`src/rtl/channel_4_noise_voice.sv`:
```
// Channel 4 noise voice: phase accumulator carries clock a 15-bit LFSR whose
// low bit picks the sign of the envelope; the result is a registered signed sample.
module channel_4_noise_voice #(
    parameter int unsigned OUT_WIDTH = 16,
    parameter logic [14:0] LFSR_SEED = 15'h0001
) (
    input  logic                 i_clk,
    input  logic                 i_rst_n,
    input  logic                 i_sample_stb,
    input  logic                 i_enable,
    input  logic                 i_retrigger,
    input  logic                 i_short_mode,
    input  logic [31:0]          i_phase_delta,
    input  logic [8:0]           i_envelope,
    output logic [OUT_WIDTH-1:0] o_sample,
    output logic                 o_sample_valid
);

    logic [31:0]          r_phase_acc;
    logic [14:0]          r_lfsr;
    logic [8:0]           r_env;
    logic                 r_pend;

    logic                 accept;
    logic [32:0]          acc_sum;
    logic                 fb;
    logic [14:0]          lfsr_next;
    logic [OUT_WIDTH-1:0] env_ext;
    logic [OUT_WIDTH-1:0] sample_next;

    always_comb begin
        accept      = i_sample_stb & i_enable & ~i_retrigger;
        acc_sum     = {1'b0, r_phase_acc} + {1'b0, i_phase_delta};
        fb          = i_short_mode ? (r_lfsr[0] ^ r_lfsr[6]) : (r_lfsr[0] ^ r_lfsr[1]);
        lfsr_next   = {fb, r_lfsr[14:1]};
        // Zero envelope negates to zero, so no negative zero is possible.
        env_ext     = {{(OUT_WIDTH-9){1'b0}}, r_env};
        sample_next = r_lfsr[0] ? -env_ext : env_ext;
    end

    always_ff @(posedge i_clk or negedge i_rst_n) begin
        if (!i_rst_n) begin
            r_phase_acc    <= '0;
            r_lfsr         <= LFSR_SEED;
            r_env          <= '0;
            r_pend         <= 1'b0;
            o_sample       <= '0;
            o_sample_valid <= 1'b0;
        end else begin
            if (i_retrigger) begin
                r_phase_acc <= '0;
                r_lfsr      <= LFSR_SEED;
            end else if (accept) begin
                r_phase_acc <= acc_sum[31:0];
                if (acc_sum[32]) begin
                    r_lfsr <= lfsr_next;
                end
            end
            if (accept) begin
                r_env <= i_envelope;
            end
            // A strobe accepted last edge completes even if enable or retrigger changed since.
            r_pend         <= accept;
            o_sample_valid <= r_pend;
            if (r_pend) begin
                o_sample <= sample_next;
            end
        end
    end

endmodule

```
`config.mk`:
```
export PLATFORM = ihp-sg13g2
export DESIGN_NAME = channel_4_noise_voice
export DESIGN_NICKNAME = d
export VERILOG_FILES = /design/src/rtl/channel_4_noise_voice.sv
export SDC_FILE = /design/constraint.sdc
export NUM_CORES = 1
export LEC_CHECK = 0
export BUFFER_PORTS_ARGS = -buffer_cell sg13g2_buf_2
export CORE_ASPECT_RATIO = 0.8
export CORE_UTILIZATION = 45
export CTS_CLUSTER_SIZE = 5
export DETAILED_ROUTE_END_ITERATION = 8
export PLACE_DENSITY = 0.65
export REMOVE_ABC_BUFFERS = 1
export SLEW_MARGIN = 10
export SYNTH_ARGS = -nofsm -noshare
export SYNTH_HDL_FRONTEND = slang
export SYNTH_SLANG_ARGS = --single-unit
```
`constraint.sdc`:
```
create_clock -name i_clk -period 3 [get_ports i_clk]
set_clock_uncertainty 0.15 [all_clocks]
set_input_delay 0.75 -clock i_clk [delete_from_list [all_inputs] [get_ports i_clk]]
set_output_delay 0.75 -clock i_clk [all_outputs]
set_load 0.1 [all_outputs]
```
==> results of run 1 <==
==> Yosys cell counts (11+ instances only) <==
| cell type | instances | share of area |
|---|---|---|
| inv_1 | 44 | 0.029 |
| nand3_1 | 22 | 0.024 |
| o21ai_1 | 56 | 0.061 |
| dfrbpq_1 | 68 | 0.40 |
| nor2_1 | 92 | 0.080 |
| nand2_1 | 37 | 0.032 |
| nor3_1 | 18 | 0.020 |
| mux2_1 | 11 | 0.024 |
| buf_1 | 37 | 0.032 |
| xor2_1 | 17 | 0.030 |
| a21oi_1 | 40 | 0.044 |
| xnor2_1 | 47 | 0.082 |
==> layer usage <==
layer   vias to the layer above  track usage
Metal1                     2159            -
Metal2                     1770        0.170
Metal3                       63        0.125
Metal4                        2      0.00138
Metal5                        -            0
==> area by class of cell <==
class                           count  share of cell area
Clock buffer                       17              0.0784
Clock inverter                     12             0.00683
Inverter                           44              0.0250
Multi-Input combinational cell    433               0.456
Sequential cell                    68               0.348
Timing Repair Buffer               96              0.0854
==> final timing paths <==
path	from	end	slack, ns
min in group asynchronous	i_rst_n	r_phase_acc[22]$_DFFE_PN0P_	0.53
min	r_lfsr[7]$_DFFE_PN0P_	r_lfsr[7]$_DFFE_PN0P_	0.13
max	i_phase_delta[2]	r_lfsr[11]$_DFFE_PN0P_	0.33
max in group asynchronous	i_rst_n	r_lfsr[0]$_DFFE_PN1P_	1.47
max reg2reg	r_phase_acc[2]$_DFFE_PN0P_	r_lfsr[11]$_DFFE_PN0P_	0.62
min reg2reg	r_lfsr[7]$_DFFE_PN0P_	r_lfsr[7]$_DFFE_PN0P_	0.13
==> where the power goes <==
group | total, W | internal [W] | switching (W)
sequential | 0.00139 | 0.00134 | 0.0000523
clock | 0.00115 | 0.000809 | 0.000339
combinational | 0.000468 | 0.000154 | 0.000313
total | 0.00300 | 0.00230 | 0.000704
==> registers in the layout, summed over array words and instances, names as in the netlist <==
name	cells
r_pend	1
o_sample	10
r_env	9
r_phase_acc	32
o_sample_valid	1
r_lfsr	15
==> through the flow <==
stage | hold slack, ns | instances | total power, W
after floorplan | 0.113 | 545 | 0.00172
after global placement | 0.123 | 641 | 0.00185
after detailed placement | 0.127 | 641 | 0.00186
after CTS | 0.131 | 670 | 0.00302
after global routing | 0.144 | 670 | 0.00311
final | 0.130 | 670 | 0.00300
==> kinds of logic after synthesis <==
group / Yosys count
AO/OA/AOI/OAI: 123
XOR/XNOR: 64
buffers and inverters: 86
flip-flops: 68
multiplexers: 11
AND/OR/NAND/NOR: 235
==> worst min-delay path: stages, from the launching register on <==
cell,delay (ns)
dfrbpq_1,0.18
nand2_2,0.03
o21ai_1,0.03
==> layout by cell type (no fill, tap or decap), types with 16 or more instances in the layout <==
| cell type | count |
|---|---|
| buf_1 | 30 |
| dfrbpq_1 | 68 |
| nand2_1 | 37 |
| inv_1 | 56 |
| nand3_1 | 22 |
| a21oi_1 | 40 |
| buf_16 | 16 |
| xnor2_1 | 47 |
| buf_2 | 66 |
| nor2_1 | 92 |
| nor3_1 | 18 |
| xor2_1 | 17 |
| o21ai_1 | 56 |
==> summary.md, run 1 <==
| Metric | Value |
|---|---|
| Top sig layer | Metal5 |
| Part of the cycle the worst path needs | 0.889 |
| Layout fillers | ~1000 |
| Clock latency at the later pin of the worst-skew pair | roughly 0.29 ns |
| Final instance area | about 0.0096 mm2 |
| Total grt overflow | 0 |
| All-Layer GR Usage | 0.0732 |
| # DRC | 0 |
| Site Rows | 31 |
| Nets | between 700 and 800 |
| Setup Fix Bufs, Post-CTS | 0 |
| Relative slew margins | 0.864 |
| Initial DRC Count | 193 |
| Inserted Diodes | 0 |
| Largest net degree at the start of global routing | 17 |
| Outcome | complete, but fails checks |
| Share of layout cells above drive strength 1 | 0.143 |
| Cell mode on critical path | o21ai_1 |
| First-pass detailed-route iteration total | 4 |
| DIE AREA | a little under 0.03 mm2 |
| Synthesis-to-layout area growth | 15.0% |
| Fin. Hold Viols | 0 |
| Cell Pwr Density | about 310 mW/mm2 |
| HP Class | reg2reg |
| FF/Latch Area | 0.00333 mm2 |
| Core area | between 0.015 and 0.02 mm2 |
| Setup TNS Final | 0 ns |
| FF-to-FF path depth | 12 |
| Initial core utilization | 0.468 |
| Mean Syn Cell Area | around 14 um2 |
| Metal4 routed WL | 317 um |
| Drt wl/cell | 22.6 um |
| Hpwl dp | 11700 um |
| Input/output buffers | 63 |
| H-Tree Depth | 4 |
| Worst Tran Pin Value | 0.340 ns |
| Setup slack after layout | 0.332 ns |
| Critical Path Fanout Max | 5 |
| Root Buffer | buf_8 |
| Vias in the first global route | roughly 4200 |
| WL Metal2 | 7870 um |
| Num tapcells | 0 |
| Die height | around 160 um |
| Largest family of logic cells by synthesized area | simple AND/OR/NAND/NOR gates |
| Crit-path cells | buf_2 -> a21oi_2 -> o21ai_1 -> a221oi_1 -> o21ai_1 -> o21ai_1 -> a21oi_2 -> o21ai_1 -> o21ai_1 -> a221oi_1 -> buf_1 -> nand2_2 -> o21ai_1 |
| WHS Path Cells | 2 |
| Compound-Gate Fraction of Synth Area | 0.147 |
| Failing checks | fanout limit |
| TritonCTS Buffers | 17 |
| Vias post-DR | ~4000 |
| Metal3 routed WL | 6930 um |
| Levels on crit path | 13 |
| CP endpoint kind | flop |
| DP Worst Slack | 0.0790 ns |
| Sequential area share after synthesis | 0.401 |
| Warnings, synthesis | 1 |
| Main synth FF type | dfrbpq_1 |
| Required time of the critical path | about 3.0 ns |
| CP Class | in2reg |
| First-pass GRT wire length | 25200 um |
| WL final | about 15000 um |
| Critical path's slowest cell | a221oi_1 |
| Synthesized flop and latch total | 68 |
| Post-synthesis mux area share | 0.0240 |
| WP buf/inv | 2 |
| Worst-path clk slew | about 0.030 ns |
| CP Launch Type | primary input |
| Simple-gate portion of the synthesized area | 0.241 |
| Setup violations, final | 0 |
| Xor and xnor fraction of the mapped netlist area | 0.112 |
| Antenna-violating nets left | 0 |
| Final core occ | 0.538 |
| Multi-input gate area | roughly 0.0044 mm2 |
| Vias/cell | 5.96 |
| VDD IR max | 4620 uV |
| GPL Wtd Cong | ~0.47 |
| Final Slew Violations | 0 |
| Cells after Synth | 587 |
| Max-fanout violation count | 1 |
| Critical path arrival | around 2.7 ns |
| Placed cell areas | a little under 0.009 mm2 |
| Initial antenna violation count | 0 |
| Post-CTS Resized | 0 |
| Leakage power | between 500 and 600 nW |
| Fin crit period | ~2.7 ns |
| I/O pin cnt | 64 |
| Max Root-Sink Buffers | 2 |
| Die X | about 190 um |
| RSZ-0062 raised after global routing | no |
| Distinct cells, synth | 33 |
| Max incr delay on CP | between 0.2 and 0.3 ns |
| Max-cap violations | 0 |
| CTS Hold Buffers Added | 0 |
| CTS tree | done |
| Mapped Area | ~0.0083 mm2 |
| Crit path max-delay family | compound AO/OA/AOI/OAI gates |
| Clk sinks | 68 |
| Maximum clock rate | between 0.3 and 0.4 GHz |
Power figures use the tool's default switching activity.
==> run 2: changes to the inputs <==
--- a/config.mk
+++ b/config.mk
@@ -5,14 +5,16 @@
 export SDC_FILE = /design/constraint.sdc
 export NUM_CORES = 1
 export LEC_CHECK = 0
+export ABC_AREA = 1
 export BUFFER_PORTS_ARGS = -buffer_cell sg13g2_buf_2
 export CORE_ASPECT_RATIO = 0.8
 export CORE_UTILIZATION = 45
 export CTS_CLUSTER_SIZE = 5
 export DETAILED_ROUTE_END_ITERATION = 8
-export PLACE_DENSITY = 0.65
+export PLACE_DENSITY = 0.66
 export REMOVE_ABC_BUFFERS = 1
 export SLEW_MARGIN = 10
 export SYNTH_ARGS = -nofsm -noshare
 export SYNTH_HDL_FRONTEND = slang
 export SYNTH_SLANG_ARGS = --single-unit
+export TNS_END_PERCENT = 100
==> summary.md, run 2 <==
| Metric | Value |
|---|---|
| Outcome | complete, but fails checks |
| Failing checks | fanout limit, setup timing |
| Relative slew margins | 0.804 |
| Worst-path clk slew | 0.03 ns |
| Die height | roughly 150 um |
| Critical path arrival | ~3.2 ns |
| Mean Syn Cell Area | around 13 um2 |
| First-pass GRT wire length | approximately 22000 um |
| HP Class | reg2reg |
| CP Class | in2reg |
| Largest net degree at the start of global routing | 17 |
| Clock Power Share | 0.373 |
| Max-cap violations | 0 |
| WHS | 0.136 ns |
| Max-fanout violation count | 1 |
| Logic pwr share | 0.178 |
| Maximum clock rate | 0.310 GHz |
| Total grt overflow | 0 |
| Antenna-violating nets left | 0 |
| Clock latency at the later pin of the worst-skew pair | 0.30 ns |
| Cell taking the most area after synthesis | dfrbpq_1 |
| Net Sw Power | approximately 0.00076 W |
| Fin crit period | 3.22 ns |
| Critical Path Fanout Max | 2 |
| Part of the cycle the worst path needs | 1.07 |
| Critical path's slowest cell | o21ai_1 |
| First-pass detailed-route iteration total | 4 |
| # DRC | 0 |
| Inserted Diodes | 0 |
| Most frequent cells in the layout | 93 x inv_1, 87 x nand2_1, 86 x buf_1 |
| Most common cell in the netlist | nand2_1 |
| Initial core utilization | 0.460 |
| Initial antenna violation count | 0 |
| Distinct cells, synth | 20 |
| Core area | roughly 0.016 mm2 |
| Max incr delay on CP | approximately 0.1 ns |
| Pint | 0.00231 W |
| Warnings, synthesis | 1 |
| Commonest non-fill, non-tap cell in the layout | inv_1 |
| Leakage power | roughly 480 nW |
| Die X | about 180 um |
| Drt wl/cell | 19.6 um |
| RSZ-0062 raised after global routing | yes |
| Mapped Area | approximately 0.0075 mm2 |
| Synthesized flop and latch total | roughly 70 |
| Share of layout cells above drive strength 1 | 0.202 |
| Vias post-DR | 3997 |
| Max FFs per register | 32 |
| Setup slack after layout | -0.221 ns |
| Cell Pwr Density | around 320 mW/mm2 |
| H-Tree Depth | 4 |
| DIE AREA | about 0.027 mm2 |
| Sequential area share after synthesis | 0.445 |
| Top post-synthesis cells by count | 99 x nand2_1, 81 x inv_1, 68 x dfrbpq_1 |
| Input/output buffers | 63 |
| Cells after Synth | between 500 and 600 |
| Site Rows | 30 |
| Root Buffer | buf_8 |
| Fin. Hold Viols | 0 |
| Clk sinks | 68 |
| Required time of the critical path | between 3 and 4 ns |
| Top cells by area, synth | dfrbpq_1 44%, nand2_1 9.6%, o21ai_1 7.0%, nand2_2 6.7%, nor2_1 6.1% |
| Switching Share | 0.248 |
| Synthesis-to-layout area growth | 27.9% |
| Vias in the first global route | between 3000 and 4000 |
| Max Root-Sink Buffers | 2 |
| CP endpoint kind | flop |
| Vias/cell | about 5.4 |
| Worst Tran Pin Value | about 0.5 ns |
| Total power | 0.00308 W |
| Num tapcells | 0 |
| Main synth FF type | dfrbpq_1 |
| TritonCTS Buffers | 17 |
| CP Launch Type | primary input |
| Setup violations, final | 2 |
| Cell mode on critical path | buf_1 |
| VDD IR max | roughly 4400 uV |
| Nets | 775 |
| GPL Wtd Cong | about 0.46 |
| Initial DRC Count | 162 |
| I/O pin cnt | between 60 and 70 |
| All-Layer GR Usage | 0.0712 |
| Biggest regs | r_phase_acc: 32 flops, r_lfsr: 15 flops, o_sample: 10 flops |
| Final Slew Violations | 0 |
| Area share of the leading cell type in the synthesized netlist | 0.445 |
| CTS tree | done |
| Register name with the most flops | r_phase_acc |
| Hpwl dp | approximately 11000 um |
| WL final | 14400 um |
| Flop pwr share | 0.448 |
-- run 2: changes by cell type in the layout (fill, tap and decap cells not counted), moves of 30 or more --
| cell | before | now |
|---|---|---|
| buf_1 | 30 | 86 |
| inv_1 | 56 | 93 |
| nand2_1 | 37 | 87 |
| nand2_2 | 10 | 58 |
| nor2_1 | 92 | 62 |
| xnor2_1 | 47 | 6 |
-- run 2: metal layers --
metal | wire [um] | global-route usage
Metal5 | 13 | 0
Metal4 | 229 | 0
Metal3 | 6130 | 0.115
Metal2 | 8070 | 0.177
-- run 2: area by class of cell --
type	instances	area, um2
Clock buffer	17	749
Timing Repair Buffer	157	1380
Sequential cell	68	3330
Inverter	81	441
Clock inverter	12	65.3
Fill cell	894	6700
Multi-Input combinational cell	403	3610
-- run 2: worst paths after layout --
check / start / endpoint / slack, ns / depth (start not counted)
max: i_phase_delta[1] / r_phase_acc[3]$_DFFE_PN0P_ / -0.22 / 37
max in group asynchronous: i_rst_n / r_phase_acc[12]$_DFFE_PN0P_ / 1.44 / 4
min reg2reg: r_lfsr[4]$_DFFE_PN0P_ / r_lfsr[4]$_DFFE_PN0P_ / 0.14 / 2
min in group asynchronous: i_rst_n / r_pend$_DFF_PN0_ / 0.56 / 1
max reg2reg: r_phase_acc[1]$_DFFE_PN0P_ / r_phase_acc[3]$_DFFE_PN0P_ / 0.08 / 36
min: r_lfsr[4]$_DFFE_PN0P_ / r_lfsr[4]$_DFFE_PN0P_ / 0.14 / 2
-- run 2: power groups by stage --
stage / Clock (W) / Combinational (W) / Sequential [W]
floorplan: 0 / 0.000191 / 0.00158
global placement: 0 / 0.000521 / 0.00139
detailed placement: 0 / 0.000527 / 0.00139
CTS: 0.00117 / 0.000530 / 0.00138
global route: 0.00121 / 0.000595 / 0.00139
finish: 0.00115 / 0.000549 / 0.00138
-- run 2: worst max-delay path, delay by kind of cell --
kind / cells / cell delay (ns)
AOI/OAI and AO/OA: 4 / 0.26
buffers and inverters: 30 / 2.08
and+or+nand+nor: 3 / 0.16
-- run 2: repair_timing --
action                     CTS  global route
hold buffers                 0             0
setup endpoints to repair    0            19
resized for setup            0            24
setup buffers                0            35
-- run 2: cell families (layout without fill, tap and decap cells) --
logic type | Yosys count | in the layout | synth area share
multiplexers | 2 | 2 | 0.00485
XOR/XNOR | 13 | 13 | 0.0252
buffers and inverters | 101 | 267 | 0.0807
AND/OR/NAND/NOR | 285 | 285 | 0.318
flip-flops | 68 | 68 | 0.445
AO/OA/AOI/OAI | 103 | 103 | 0.126
-- run 2: metrics by stage --
step                      setup WS (ns)  area [um2]  TNS [ns]  utilization  std cells
after floorplan                  -0.255        7320     -3.72            -        552
after global placement           -0.183        8350     -2.77        0.513        675
after detailed placement         -0.265        8350     -4.08        0.513        675
after CTS                        0.0266        9170         0        0.563        704
after global routing             -0.406        9580     -4.19        0.589        738
final                            -0.221        9580    -0.369        0.589        738
